**src/rtl/trng_pkg.sv**
```systemverilog
// Shared constants for the TRNG byte packer: default FIFO depth, health-test limit and byte width.
// No logic; no latency; no backpressure.
// Optional Von Neumann debiasing is selected in the top by TRNG_VN_DEBIAS_EN.
package trng_pkg;
    localparam int TRNG_FIFO_DEPTH_DEFAULT = 4;
    localparam int TRNG_REP_LIMIT_DEFAULT  = 16;
    localparam int TRNG_BYTE_W             = 8;
endpackage

```
**src/rtl/trng_fifo.sv**
```systemverilog
// First-word-fall-through byte FIFO with flush; head is shown on rdata while not empty, else zero.
// Latency: a push is visible on rdata the cycle after the pushing edge.
// Backpressure: push is ignored when full unless a pop happens on the same edge.
module trng_fifo #(
    parameter int DEPTH = 4,
    parameter int W     = 8,
    localparam int PW   = $clog2(DEPTH),
    localparam int CW   = PW + 1
) (
    input  logic          clk,
    input  logic          reset,
    input  logic          push,
    input  logic          pop,
    input  logic          flush,
    input  logic [W-1:0]  wdata,
    output logic [W-1:0]  rdata,
    output logic          full,
    output logic          empty,
    output logic [CW-1:0] count
);
    logic [W-1:0]  mem [DEPTH];
    logic [PW-1:0] wr_ptr;
    logic [PW-1:0] rd_ptr;
    logic          wr_en;
    logic          rd_en;

    assign empty = (count == '0);
    assign full  = (count == CW'(DEPTH));
    assign rd_en = pop && !empty;
    // When full, the popped slot is the one being overwritten, so a same-edge push is safe.
    assign wr_en = push && (!full || rd_en);
    assign rdata = empty ? '0 : mem[rd_ptr];

    always_ff @(posedge clk) begin
        if (wr_en)
            mem[wr_ptr] <= wdata;
    end

    always_ff @(posedge clk) begin
        if (reset || flush) begin
            wr_ptr <= '0;
            rd_ptr <= '0;
            count  <= '0;
        end else begin
            if (wr_en)
                wr_ptr <= wr_ptr + PW'(1);
            if (rd_en)
                rd_ptr <= rd_ptr + PW'(1);
            case ({wr_en, rd_en})
                2'b10:   count <= count + CW'(1);
                2'b01:   count <= count - CW'(1);
                default: count <= count;
            endcase
        end
    end
endmodule

```
**src/rtl/trng_byte_packer.sv**
```systemverilog
// Raw entropy bits -> repetition health test -> optional Von Neumann debias (TRNG_VN_DEBIAS_EN) -> MSB-first bytes -> FIFO.
// Latency: byte_valid the cycle after the edge sampling the bit that completes a byte.
// Backpressure: FIFO drained by byte_valid/byte_ready; a completed byte with FIFO full and no pop is dropped with an overflow pulse.
module trng_byte_packer
    import trng_pkg::*;
#(
    parameter int FIFO_DEPTH = TRNG_FIFO_DEPTH_DEFAULT,
    parameter int REP_LIMIT  = TRNG_REP_LIMIT_DEFAULT,
    localparam int CW        = $clog2(FIFO_DEPTH) + 1,
    localparam int RUN_W     = $clog2(REP_LIMIT + 1)
) (
    input  logic                   clk,
    input  logic                   reset,
    input  logic                   bit_in,
    input  logic                   bit_valid,
    output logic [TRNG_BYTE_W-1:0] byte_out,
    output logic                   byte_valid,
    input  logic                   byte_ready,
    output logic [CW-1:0]          fill_level,
    output logic                   overflow,
    output logic                   health_fail
);
    logic                   accept;
    logic                   prev_bit;
    logic                   have_prev;
    logic [RUN_W-1:0]       run;
    logic [RUN_W-1:0]       run_nxt;
    logic                   fail_now;
    logic                   emit_vld;
    logic                   emit_bit;
    logic [TRNG_BYTE_W-2:0] part;
    logic [TRNG_BYTE_W-1:0] byte_nxt;
    logic [2:0]             bit_cnt;
    logic                   byte_done;
    logic                   push_req;
    logic                   pop;
    logic                   drop;
    logic                   fifo_full;
    logic                   fifo_empty;

    assign accept = bit_valid && !health_fail;

    always_comb begin
        run_nxt = RUN_W'(1);
        if (have_prev && (bit_in == prev_bit)) begin
            if (run == RUN_W'(REP_LIMIT))
                run_nxt = run;
            else
                run_nxt = run + RUN_W'(1);
        end
    end

    assign fail_now = accept && (run_nxt == RUN_W'(REP_LIMIT));

`ifdef TRNG_VN_DEBIAS_EN
    logic pair_full;
    logic pair_bit;

    // Only unequal pairs emit, and the emitted value is the first bit of the pair.
    assign emit_vld = accept && pair_full && (pair_bit != bit_in);
    assign emit_bit = pair_bit;

    always_ff @(posedge clk) begin
        if (reset || fail_now) begin
            pair_full <= 1'b0;
            pair_bit  <= 1'b0;
        end else if (accept) begin
            pair_full <= !pair_full;
            if (!pair_full)
                pair_bit <= bit_in;
        end
    end
`else
    assign emit_vld = accept;
    assign emit_bit = bit_in;
`endif

    assign byte_nxt  = {part, emit_bit};
    assign byte_done = emit_vld && (bit_cnt == 3'd7);
    assign pop       = byte_valid && byte_ready;
    // A byte completing on the failing edge is discarded along with the flush.
    assign push_req  = byte_done && !fail_now;
    assign drop      = push_req && fifo_full && !pop;

    always_ff @(posedge clk) begin
        if (reset) begin
            prev_bit    <= 1'b0;
            have_prev   <= 1'b0;
            run         <= '0;
            health_fail <= 1'b0;
            part        <= '0;
            bit_cnt     <= '0;
            overflow    <= 1'b0;
        end else begin
            overflow <= drop;
            if (accept) begin
                prev_bit  <= bit_in;
                have_prev <= 1'b1;
                run       <= run_nxt;
            end
            if (fail_now) begin
                health_fail <= 1'b1;
                part        <= '0;
                bit_cnt     <= '0;
            end else if (emit_vld) begin
                part    <= byte_nxt[TRNG_BYTE_W-2:0];
                bit_cnt <= bit_cnt + 3'd1;
            end
        end
    end

    trng_fifo #(
        .DEPTH (FIFO_DEPTH),
        .W     (TRNG_BYTE_W)
    ) u_fifo (
        .clk   (clk),
        .reset (reset),
        .push  (push_req),
        .pop   (pop),
        .flush (fail_now),
        .wdata (byte_nxt),
        .rdata (byte_out),
        .full  (fifo_full),
        .empty (fifo_empty),
        .count (fill_level)
    );

    assign byte_valid = !fifo_empty;
endmodule

```
**config.mk**
```make
export PLATFORM = ihp-sg13g2
export DESIGN_NAME = trng_byte_packer
export DESIGN_NICKNAME = d
export VERILOG_FILES = /design/src/rtl/trng_pkg.sv /design/src/rtl/trng_fifo.sv /design/src/rtl/trng_byte_packer.sv
export SDC_FILE = /design/constraint.sdc
export NUM_CORES = 1
export LEC_CHECK = 0
export BUFFER_PORTS_ARGS = -buffer_cell sg13g2_buf_4
export CAP_MARGIN = 15
export CORE_ASPECT_RATIO = 0.6
export CORE_UTILIZATION = 64
export CTS_CLUSTER_SIZE = 7
export DETAILED_ROUTE_END_ITERATION = 12
export HOLD_SLACK_MARGIN = 0.06
export MAX_ROUTING_LAYER = Metal4
export PLACE_DENSITY = 0.95
export SETUP_SLACK_MARGIN = 0.02
export SYNTH_ARGS = -nofsm -noshare
export SYNTH_HDL_FRONTEND = slang
export SYNTH_HIERARCHICAL = 1
export SYNTH_SLANG_ARGS = --single-unit
```
**constraint.sdc**
```tcl
create_clock -name clk -period 2.5 [get_ports clk]
set_input_delay 0 -clock clk [delete_from_list [all_inputs] [get_ports clk]]
set_output_delay 0 -clock clk [all_outputs]
set_load 0.05 [all_outputs]
```
# Yosys cells after proc, flatten, opt, wreduce, memory -nomap -nowiden
# Memories as Yosys holds them, arrays and structs flattened. A register that Yosys moved wholly into a read port is not among the register bits.
# Cells that the tools add are included.
# totals
reg_bits	26
ram_bits	32
out_inout_bits	14
wordCells	52
n_memories	1
# memory_table
name	words	word_bits	read_ports	rd_ports_with_merged_regs	write_ports	line_no	rtl
u_fifo.mem	4	8	1	1	1	trng_fifo.sv:21	logic [W-1:0] mem [DEPTH];
# classes
add_sub_neg	6
eq_ne	7
n_mux	8
n_reduce_logical	20
# ops
cell	n
5-bit == test, second input constant	2
1-bit logical AND	10
5-bit 2-to-1 mux	2
8-bit 2-to-1 mux	1
3-bit by 1-bit adder with 3-bit output, second input constant	2
3-bit == test, second input constant	2
3-bit one-hot mux with 2 select lines	1
5-bit by 1-bit adder with 5-bit output, second input constant	1
1-bit logical NOT	5
2-bit by 1-bit adder with 2-bit output, second input constant	2
2-bit 2-to-1 mux	2
3-bit logical NOT	1
3-bit by 1-bit subtractor with 3-bit output, second input constant	1
2-bit by 1-bit == test with 1-bit output, second input constant	1
2-bit == test, second input constant	1
1-bit logical OR	2
1-bit 2-to-1 mux	2
2-bit nonzero test	1
2-bit OR reduction	1
1-bit == test	1

# Depth between registers and ports, before layout
# Gate-level depths: netlist (run 1).
# logic_depth
word_depth	10
ltp_mapped	9

# By module
# Netlist (run 1), hierarchy kept.
# modules_own_cells
module	n_inst	cells_each	area_per_inst_um2	seq_area_each_um2
trng_fifo	1	141	3510.9	2008.5
trng_byte_packer	1	130	2022.8	930.8

# Worst setup path after synthesis (run 1)
# Ideal clock, no wire load.
# synth_path
path_type	register -> register
from	register u_fifo.count[0]
to	memory u_fifo.mem[2][1]
setup_time_ps	122
t_arrival_ps	1618
slack_ps	760
stages_incl_launch_ff	9
path_buffers	2
period_less_slack_ps	1740
path_cell_list	dfrbpq_1 buf_8 nor3_1 buf_1 nor2b_1 nand2b_1 o21ai_1 nor3_2 mux2_1
# synth_between
elab_chain_cells	8
# synth_lines
element	line_no	rtl
start, declared	trng_fifo.sv:19	output logic [CW-1:0] count
start signal, assigned	trng_fifo.sv:50	2'b10: count <= count + CW'(1);
start signal, assigned	trng_fifo.sv:51	2'b01: count <= count - CW'(1);
start signal, assigned	trng_fifo.sv:52	default: count <= count;
3-bit logical NOT	trng_fifo.sv:27	assign empty = (count == '0);
named net fifo_empty	trng_byte_packer.sv:39	logic fifo_empty;
1-bit logical NOT	trng_byte_packer.sv:128	assign byte_valid = !fifo_empty;
1-bit logical AND	trng_byte_packer.sv:80	assign pop = byte_valid && byte_ready;
named net pop	trng_byte_packer.sv:36	logic pop;
1-bit logical AND	trng_fifo.sv:29	assign rd_en = pop && !empty;
1-bit logical OR	trng_fifo.sv:31	assign wr_en = push && (!full || rd_en);
1-bit logical AND	trng_fifo.sv:31	
1-bit 2-to-1 mux	trng_fifo.sv:35	if (wr_en)
1-bit 2-to-1 mux (not written as such)	trng_fifo.sv:36	mem[wr_ptr] <= wdata;
end, declared	trng_fifo.sv:21	
# The timed path passes the listed nets, and every way through them passes these cells.

# Final worst setup path (run 1)
# layout_path
from	register prev_bit
to	memory u_fifo.mem[2][0]
# layout_between
elab_chain_cells	10
# layout_lines
element	line_no	rtl
start, declared	trng_byte_packer.sv:24	logic prev_bit;
start signal, assigned	trng_byte_packer.sv:97	prev_bit <= bit_in;
1-bit == test	trng_byte_packer.sv:45	if (have_prev && (bit_in == prev_bit)) begin
1-bit logical AND	trng_byte_packer.sv:45	
5-bit 2-to-1 mux	trng_byte_packer.sv:45	
5-bit == test	trng_byte_packer.sv:53	assign fail_now = accept && (run_nxt == RUN_W'(REP_LIMIT));
1-bit logical AND	trng_byte_packer.sv:53	
1-bit logical NOT	trng_byte_packer.sv:82	assign push_req = byte_done && !fail_now;
1-bit logical AND	trng_byte_packer.sv:82	
named net push_req	trng_byte_packer.sv:35	logic push_req;
1-bit logical AND	trng_fifo.sv:31	
1-bit 2-to-1 mux	trng_fifo.sv:35	
1-bit 2-to-1 mux (not written as such)	trng_fifo.sv:36	
# The timed path passes the listed nets, and every way through them passes these cells.

==> flow_metrics.env, run 1 <==
export IMPL_violations="max-fanout violations"
export IMPL_routedWlPerCell_um=25.18
export IMPL_die_w_um=155.0
export IMPL_start_util=0.6805
export IMPL_final_cell_mix="dfrbpq_1 (60), tiehi (60), mux2_1 (32)"
export IMPL_tightest_slew_ns=0.4768
export IMPL_synth_area_leaders="dfrbpq_1 (53%), mux2_1 (10%), mux4_1 (5.5%)"
export IMPL_netlist_area_um2=5534
export IMPL_finalWorstSetupSlack_ns=0.5546
export IMPL_whs_ns=0.1380
export IMPL_crit_path_end_kind="register"
export IMPL_fmax_mhz=514.0
export IMPL_overflow=0
export IMPL_instances_no_fill=370
export IMPL_slew_viol_final=0
export IMPL_synth_top_area_share=0.5312
export IMPL_htreeDepth=4
export IMPL_area_growth_synth_to_final_pct=19.41
export IMPL_antenna_found_initial=0
export IMPL_rsz0062_at_grt="no"
export IMPL_numPortBuffers=18
export IMPL_rows=18
export IMPL_clk_path_buf_depth=2
export IMPL_arrival_ns=2.16
export IMPL_synth_distinct_cells=35
export IMPL_drtIter0Drc=159
export IMPL_grt_start_max_net_pins=17
export IMPL_core_area_um2=8132
export IMPL_setup_viol_count_final=0
export IMPL_cp_required_ns=2.71
export IMPL_wl_metal3_um=4255
export IMPL_drtPass1Iterations=4
export IMPL_place_detailed_hpwl_um=6614
export IMPL_grt_pass1_wl_um=15040
export IMPL_drv_cap=0
export IMPL_drv_fanout=1
export IMPL_cp_start_kind="register"
export IMPL_cp_cell_sequence="xor2_1 > nand2b_1 > a21oi_1 > nor2_1 > o21ai_1 > nor3_2 > mux2_1"
export IMPL_gp_congestion=0.5742
export IMPL_cts_sinks=60
export IMPL_hold_viol=0
export IMPL_metal2Wirelength_um=4432
export IMPL_ys_seq_elements=60
export IMPL_period_minus_slack_ns=1.945
export IMPL_powerDensity_nw_per_um2=325.8
export IMPL_dp_cells=346
export IMPL_p_leak_uw=0.1441
export IMPL_route_metal4_wl_um=627
export IMPL_crit_fanout=8
export IMPL_critPathKind="register to register"
export IMPL_antenna_left=0
export IMPL_yosys_warnings=4
export IMPL_clk_latency_ns=0.33
export IMPL_dieHeight_um=107.0
export IMPL_synth_area_leader_cell="dfrbpq_1"
export IMPL_status="finished, violations left"
export IMPL_post_cts_setup_buffer_count=0
export IMPL_drc=0
export IMPL_numCtsBuffers=17
export IMPL_wirelength_um=9316
export IMPL_ioPinCount=19
export IMPL_antennaDiodeCount=0
export IMPL_track_usage=0.1171
export IMPL_path_clk_slew_ns=0.03
export IMPL_synth_avg_cell_area_um2=20.42
export IMPL_layout_drive_gt1_share=0.1324
export IMPL_via_count=2250
export IMPL_finClkSkew_ns=0.005603
export IMPL_hold_class="primary input to register"
export IMPL_netlist_instances=271
export IMPL_critical_path_top_delay_family="simple AND/OR/NAND/NOR gates"
export IMPL_final_core_util=0.8126
export IMPL_fp_dieArea_um2=16590
export IMPL_cts_tree="built"
export IMPL_pre_cts_ws_ns=0.6254
export IMPL_first_global_vias=2351
export IMPL_crit_slowest_cell="nor3_2"
export IMPL_critPathBufInv=0
export IMPL_ir_drop_v=0.002028
export IMPL_fin_setup_tns_ns=0
export IMPL_nWellTaps=0
export IMPL_max_stage_delay_ns=0.42
export IMPL_nets=373
export IMPL_cts_root_buffer="buf_4"
export IMPL_max_slew_margin_rel=0.8098
export IMPL_synth_seq_area_share=0.5312
export IMPL_period_share=0.7781
export IMPL_post_drt_via_cell_ratio=6.081
## worst register-to-register path: stages, from the launching register on
cell	delay, ns
dfrbpq_1	0.19
xor2_1	0.23
nand2b_1	0.17
a21oi_1	0.08
nor2_1	0.27
o21ai_1	0.19
nor3_2	0.42
mux2_1	0.26
## synthesized netlist by cell type
master and number:
and2_1 10, nor4_2 3, a221oi_1 1, nor2b_2 1
dfrbpq_1 60, tiehi 2, mux2_1 32, nor2_1 9
nand2_1 13, a21oi_2 2, and3_1 2, or3_2 1
nand3b_1 6, nor2b_1 24, nor3_1 8, mux4_1 8
buf_1 6, buf_2 4, nor3_2 4, xnor2_1 3
buf_8 3, a21oi_1 12, nor2_2 2, nand2b_1 7
xor2_1 3, inv_1 9, nor4_1 2, nand3_1 10
a22oi_1 8, buf_4 1, and4_1 2, or2_1 3
nand2b_2 1, o21ai_1 8, a21o_1 1
## final timing paths
kind | end | slack, ns | startpoint | cells after the start
setup / recovery | u_fifo/mem[2][0] | 0.55 | prev_bit | 7
hold / removal | overflow | 0.14 | byte_ready | 4
setup reg to reg | u_fifo/mem[2][0] | 0.55 | prev_bit | 7
hold reg to reg | u_fifo/mem[1][2] | 0.32 | u_fifo/mem[1][2] | 1
## kinds of logic after synthesis
logic type                Yosys count  synth area share
AOI/OAI and AO/OA                  32           0.05864
muxes                              40            0.1600
xor gates and xnor gates            6           0.01574
buffers and inverters              23           0.03869
and+or+nand+nor                   108            0.1931
other                               2          0.002623
DFF                                60            0.5312
## layout make-up
| cell class | instances | area, um2 |
|---|---|---|
| inverters | 9 | 48.99 |
| fillers | 273 | 1524 |
| repair buffers | 34 | 404.6 |
| flip-flops and latches | 60 | 2939 |
| multi-input cells | 186 | 2366 |
| tie cells | 60 | 435.5 |
| clock buffers | 17 | 391.9 |
| clock inverters | 4 | 21.77 |
## flip-flops by register name, indices dropped and copies added (netlist names), named ones only
register	cells
u_fifo/mem	32
part	7
run	5
bit_cnt	3
u_fifo/count	3
u_fifo/rd_ptr	2
u_fifo/wr_ptr	2
have_prev	1
health_fail	1
overflow	1
prev_bit	1
## through the flow
stage	total power [uW]	cell area, um2
detailed placement	1398	6145
floorplan	1383	5955
CTS	2157	6608
finish	2153	6608
global route	2211	6608
global placement	1395	6145
## layer usage
layer / share of wire / track usage
Metal5: 0 / -
Metal2: 0.48 / 0.2003
Metal4: 0.067 / 0.009275
Metal3: 0.46 / 0.1351
## what timing repair did
action	4_1_cts	5_1_grt
hold endpoints to repair	22	0
resized for setup	0	0
hold buffers	3	0
## power by group
part / total [uW] / switching (uW) / internal, uW
Clock: 759 / 273 / 486
Combinational: 65.3 / 40.1 / 25.2
Sequential: 1330 / 11.4 / 1320
Total: 2150 / 324 / 1830
Note: power is estimated with default switching activity, not from simulation.
==> run 2: changes to the inputs <==
CORE_UTILIZATION = 54   (was 64)
PLACE_DENSITY = 0.9   (was 0.95)
clock period = 1.56 ns   (was 2.5 ns; I/O delays follow)
==> flow_metrics.env, run 2 (synthesis gave the netlist of run 1 again) <==
export IMPL_status="finished, violations left"
export IMPL_violations="max-fanout violations"
export IMPL_grt_pass1_wl_um=14560
export IMPL_routedWlPerCell_um=22.70
export IMPL_fmax_mhz=713.2
export IMPL_finClkSkew_ns=0.002501
export IMPL_rsz0062_at_grt="no"
export IMPL_clk_latency_ns=0.33
export IMPL_finalWorstSetupSlack_ns=0.1579
export IMPL_overflow=0
export IMPL_start_util=0.5627
export IMPL_cts_sinks=60
export IMPL_hold_viol=0
export IMPL_post_drt_via_cell_ratio=5.606
export IMPL_whs_ns=0.1963
export IMPL_rows=20
export IMPL_drv_cap=0
export IMPL_wl_metal3_um=4197
export IMPL_design_power_total_uw=3535
export IMPL_htreeDepth=4
export IMPL_layout_drive_gt1_share=0.1483
export IMPL_cts_root_buffer="buf_4"
export IMPL_antenna_found_initial=0
export IMPL_powerDensity_nw_per_um2=517.5
export IMPL_nets=385
export IMPL_cts_tree="built"
export IMPL_gp_congestion=0.5742
export IMPL_place_detailed_hpwl_um=6509
export IMPL_drtIter0Drc=92
export IMPL_antenna_left=0
export IMPL_setup_viol_count_final=0
export IMPL_hold_class="primary input to register"
export IMPL_fin_setup_tns_ns=0
export IMPL_numCtsBuffers=17
export IMPL_fp_dieArea_um2=18790
export IMPL_cp_start_kind="register"
export IMPL_reg_largest_list="u_fifo/mem x32, part x7, run x5"
export IMPL_first_global_vias=2337
export IMPL_ir_drop_v=0.003488
export IMPL_p_leak_uw=0.2308
export IMPL_clk_path_buf_depth=2
export IMPL_grt_start_max_net_pins=17
export IMPL_antennaDiodeCount=0
export IMPL_period_share=0.8988
export IMPL_drc=0
export IMPL_pre_cts_ws_ns=0.08073
export IMPL_die_w_um=165.7
export IMPL_via_count=2192
export IMPL_crit_path_end_kind="register"
export IMPL_max_slew_margin_rel=0.8329
export IMPL_tightest_slew_ns=0.4191
export IMPL_core_area_um2=9834
export IMPL_area_growth_synth_to_final_pct=23.44
export IMPL_metal2Wirelength_um=4444
export IMPL_drtPass1Iterations=4
export IMPL_path_clk_slew_ns=0.03
export IMPL_numPortBuffers=18
export IMPL_cp_required_ns=1.77
export IMPL_final_cell_mix="tiehi (60), dfrbpq_1 (57), mux2_1 (32)"
export IMPL_layout_commonest_cell="tiehi"
export IMPL_regMostFlops="u_fifo/mem"
export IMPL_drv_fanout=1
export IMPL_ioPinCount=19
export IMPL_crit_fanout=8
export IMPL_dieHeight_um=113.4
export IMPL_nWellTaps=0
export IMPL_critPathKind="register to register"
export IMPL_largest_reg_flops=32
export IMPL_slew_viol_final=0
export IMPL_route_metal4_wl_um=235
export IMPL_track_usage=0.09854
export IMPL_fill_cells=442
export IMPL_arrival_ns=1.62
export IMPL_wirelength_um=8877
export IMPL_period_minus_slack_ns=1.402
-- run 2: worst paths after layout --
| path | start | endpoint | slack (ns) | depth (start not counted) |
|---|---|---|---|---|
| setup reg to reg | prev_bit | u_fifo/mem[2][0] | 0.16 | 8 |
| hold / removal | byte_ready | register | 0.20 | 6 |
| setup / recovery | prev_bit | u_fifo/mem[2][0] | 0.16 | 8 |
| hold reg to reg | u_fifo/mem[2][5] | u_fifo/mem[2][5] | 0.32 | 1 |
-- run 2: power breakdown --
| part | switching [uW] | internal (uW) |
|---|---|---|
| registers | 18.6 | 2110 |
| logic | 61.6 | 43.6 |
| clock network | 457 | 844 |
-- run 2: area by class of cell --
type / count / area (um2) / share of cell area
Timing Repair Buffer: 46 / 544.3 / 0.07968
Clock inverter: 4 / 21.77 / 0.003187
Inverter: 9 / 48.99 / 0.007171
Clock buffer: 26 / 457.2 / 0.06693
Tie cell: 60 / 435.5 / 0.06374
Multi-Input combinational cell: 186 / 2379 / 0.3482
Sequential cell: 60 / 2945 / 0.4311
-- run 2: layer usage --
metal	global-route usage	part of all wire	vias to the layer above
Metal1	-	-	1177
Metal2	0.1768	0.50	960
Metal3	0.1123	0.47	55
Metal4	0.0007700	0.026	0
Metal5	-	0	-
-- run 2: metrics by stage --
stage	cells	cell area, um2	util
CTS	389	6775	0.6889
finish	391	6831	0.6946
floorplan	329	5964	-
global route	391	6831	0.6946
global placement	354	6214	0.6319
detailed placement	354	6214	0.6319
-- run 2: timing repair --
item	in CTS	in global routing
endpoints found under the hold margin	17	0
resized for setup	0	2
endpoints found under the setup margin	0	26
setup buffers	0	2
hold buffers	5	0
-- run 2: worst max-delay path, stage by stage (launching register included) --
cell,delay (ns)
dfrbpq_1,0.19
xor2_1,0.14
nand2b_1,0.13
a21oi_2,0.05
nor2_1,0.11
o21ai_1,0.15
nor3_2,0.12
buf_2,0.19
mux2_1,0.20
==> run 3: changes to the inputs <==
CELL_PAD_IN_SITES_DETAIL_PLACEMENT = 0   (was not set)
CELL_PAD_IN_SITES_GLOBAL_PLACEMENT = 1   (was not set)
CORE_UTILIZATION = 45   (was 54)
PLACE_DENSITY = 0.89   (was 0.9)
==> flow_metrics.env, run 3 (synthesis gave the netlist of run 1 again) <==
export IMPL_fill_cells=601
export IMPL_cts_sinks=60
export IMPL_max_slew_margin_rel=0.8307
export IMPL_sequentialPowerShare=0.479
export IMPL_setup_viol_count_final=0
export IMPL_postPlaceCellArea_um2=6225
export IMPL_dp_cells=355
export IMPL_metal2Wirelength_um=4245
export IMPL_p_int_uw=3774
export IMPL_grt_pass1_wl_um=14990
export IMPL_reg_largest_list="u_fifo/mem x32, part x7, run x5"
export IMPL_regArea_um2=2945
export IMPL_wl_metal3_um=4552
export IMPL_cp_cell_sequence="and4_1 > nand2b_2 > a21oi_2 > nor2_2 > buf_1 > nor2b_1 > a221oi_1 > nor4_1"
export IMPL_cp_start_kind="register"
export IMPL_drtIter0Drc=144
export IMPL_antenna_found_initial=0
export IMPL_drtPass1Iterations=4
export IMPL_fin_setup_tns_ns=0
export IMPL_tightest_slew_ns=0.4246
export IMPL_instances_no_fill=390
export IMPL_top_layer="Metal4"
export IMPL_cts_tree="built"
export IMPL_rsz0062_at_grt="no"
export IMPL_gp_congestion=0.5591
export IMPL_routedWlPerCell_um=22.81
export IMPL_place_detailed_hpwl_um=6491
export IMPL_wirelength_um=8895
export IMPL_p_leak_uw=0.3434
export IMPL_drv_fanout=1
export IMPL_track_usage=0.08843
export IMPL_clk_latency_ns=0.29
export IMPL_crit_fanout=8
export IMPL_fp_dieArea_um2=21540
export IMPL_drv_cap=0
export IMPL_numCtsBuffers=17
export IMPL_nWellTaps=0
export IMPL_crit_path_end_kind="register"
export IMPL_rows=22
export IMPL_violations="max-fanout violations"
export IMPL_crit_slowest_cell="dfrbpq_1"
export IMPL_area_growth_synth_to_final_pct=28.98
export IMPL_antennaDiodeCount=0
export IMPL_final_cell_mix="tiehi (60), dfrbpq_1 (57), mux2_1 (32)"
export IMPL_hold_viol=0
export IMPL_antenna_left=0
export IMPL_path_clk_slew_ns=0.03
export IMPL_cp_required_ns=1.70
export IMPL_stdcell_area_um2=7138
export IMPL_via_count=2175
export IMPL_multiInputGateArea_um2=2382
export IMPL_powerDensity_nw_per_um2=623.9
export IMPL_p_sw_frac=0.1526
export IMPL_largest_reg_flops=32
export IMPL_period_share=0.9116
export IMPL_cts_root_buffer="buf_8"
export IMPL_finClkSkew_ns=0.002672
export IMPL_combPwrFrac=0.023
export IMPL_max_stage_delay_ns=0.25
export IMPL_grt_start_max_net_pins=17
export IMPL_route_metal4_wl_um=97
export IMPL_first_global_vias=2390
export IMPL_arrival_ns=1.56
export IMPL_die_w_um=178.2
export IMPL_ioPinCount=19
export IMPL_overflow=0
export IMPL_p_sw_uw=679.4
export IMPL_slew_viol_final=0
export IMPL_nets=382
export IMPL_period_minus_slack_ns=1.422
export IMPL_critPathKind="register to register"
export IMPL_layout_commonest_cell="tiehi"
export IMPL_power_frac_clock=0.498
export IMPL_dieHeight_um=120.9
export IMPL_fmax_mhz=703.2
export IMPL_start_util=0.4668
export IMPL_clk_path_buf_depth=2
export IMPL_drc=0
export IMPL_htreeDepth=4
export IMPL_status="finished, violations left"
export IMPL_regMostFlops="u_fifo/mem"
export IMPL_final_core_util=0.6021
export IMPL_core_area_um2=11860
export IMPL_post_drt_via_cell_ratio=5.577
export IMPL_ir_drop_v=0.005809
export IMPL_hold_class="primary input to register"
export IMPL_layout_drive_gt1_share=0.1513
export IMPL_numPortBuffers=18
==> run 3: cell count changes in the layout (fill, tap and decap cells not counted), sizes merged <==
cell,change
dlygate4sd3,-2
buf,+1
==> run 3: path summary, 6_finish.rpt <==
kind,slack (ns),end,start,depth (start not counted)
max,0.14,u_fifo/count[1],run[0],8
min,0.18,overflow,byte_ready,4
max reg2reg,0.14,u_fifo/count[1],run[0],8
min reg2reg,0.31,bit_cnt[2],bit_cnt[2],2
==> run 3: timing repair <==
item                       in CTS  in global routing
hold buffers                    3                  0
setup endpoints to repair       0                 34
hold endpoints to repair       15                  0
setup buffers                   0                  0
resized for setup               0                  3
==> run 3: layer usage <==
| layer | vias up | global-route usage |
|---|---|---|
| Metal1 | 1173 | - |
| Metal3 | 29 | 0.1150 |
| Metal5 | - | - |
| Metal4 | 0 | 0 |
| Metal2 | 973 | 0.1415 |
==> run 3: final cells by class <==
class	instances	share of cell area
Timing Repair Buffer	43	0.06660
Sequential cell	60	0.4126
Clock buffer	28	0.1162
Tie cell	60	0.06101
Clock inverter	4	0.003050
Inverter	9	0.006863
Multi-Input combinational cell	186	0.3338
==> run 3: critical path, delay by kind of cell, from the launching register on <==
| kind | cells | cell delay [ns] |
|---|---|---|
| buffers and inverters | 1 | 0.13 |
| AOI/OAI and AO/OA | 2 | 0.24 |
| DFF | 1 | 0.25 |
| and+or+nand+nor | 5 | 0.65 |
==> run 3: through the flow <==
step	power (uW)	worst slack [ns]	hold slack, ns
2_1_floorplan	2218	0.02420	0.1058
3_3_place_gp	2244	0.1473	0.2034
3_5_place_dp	2245	0.09555	0.2121
4_1_cts	4487	0.06842	0.1599
5_1_grt	4583	0.01445	0.1849
6_report	4454	0.1379	0.1763
==> run 3: power by group through the flow <==
stage	clock network [uW]	logic, uW	registers, uW
CTS	2250	101	2130
global placement	0	94.7	2150
finish	2220	104	2130
global route	2330	119	2130
floorplan	0	75.7	2140
detailed placement	0	95.8	2150
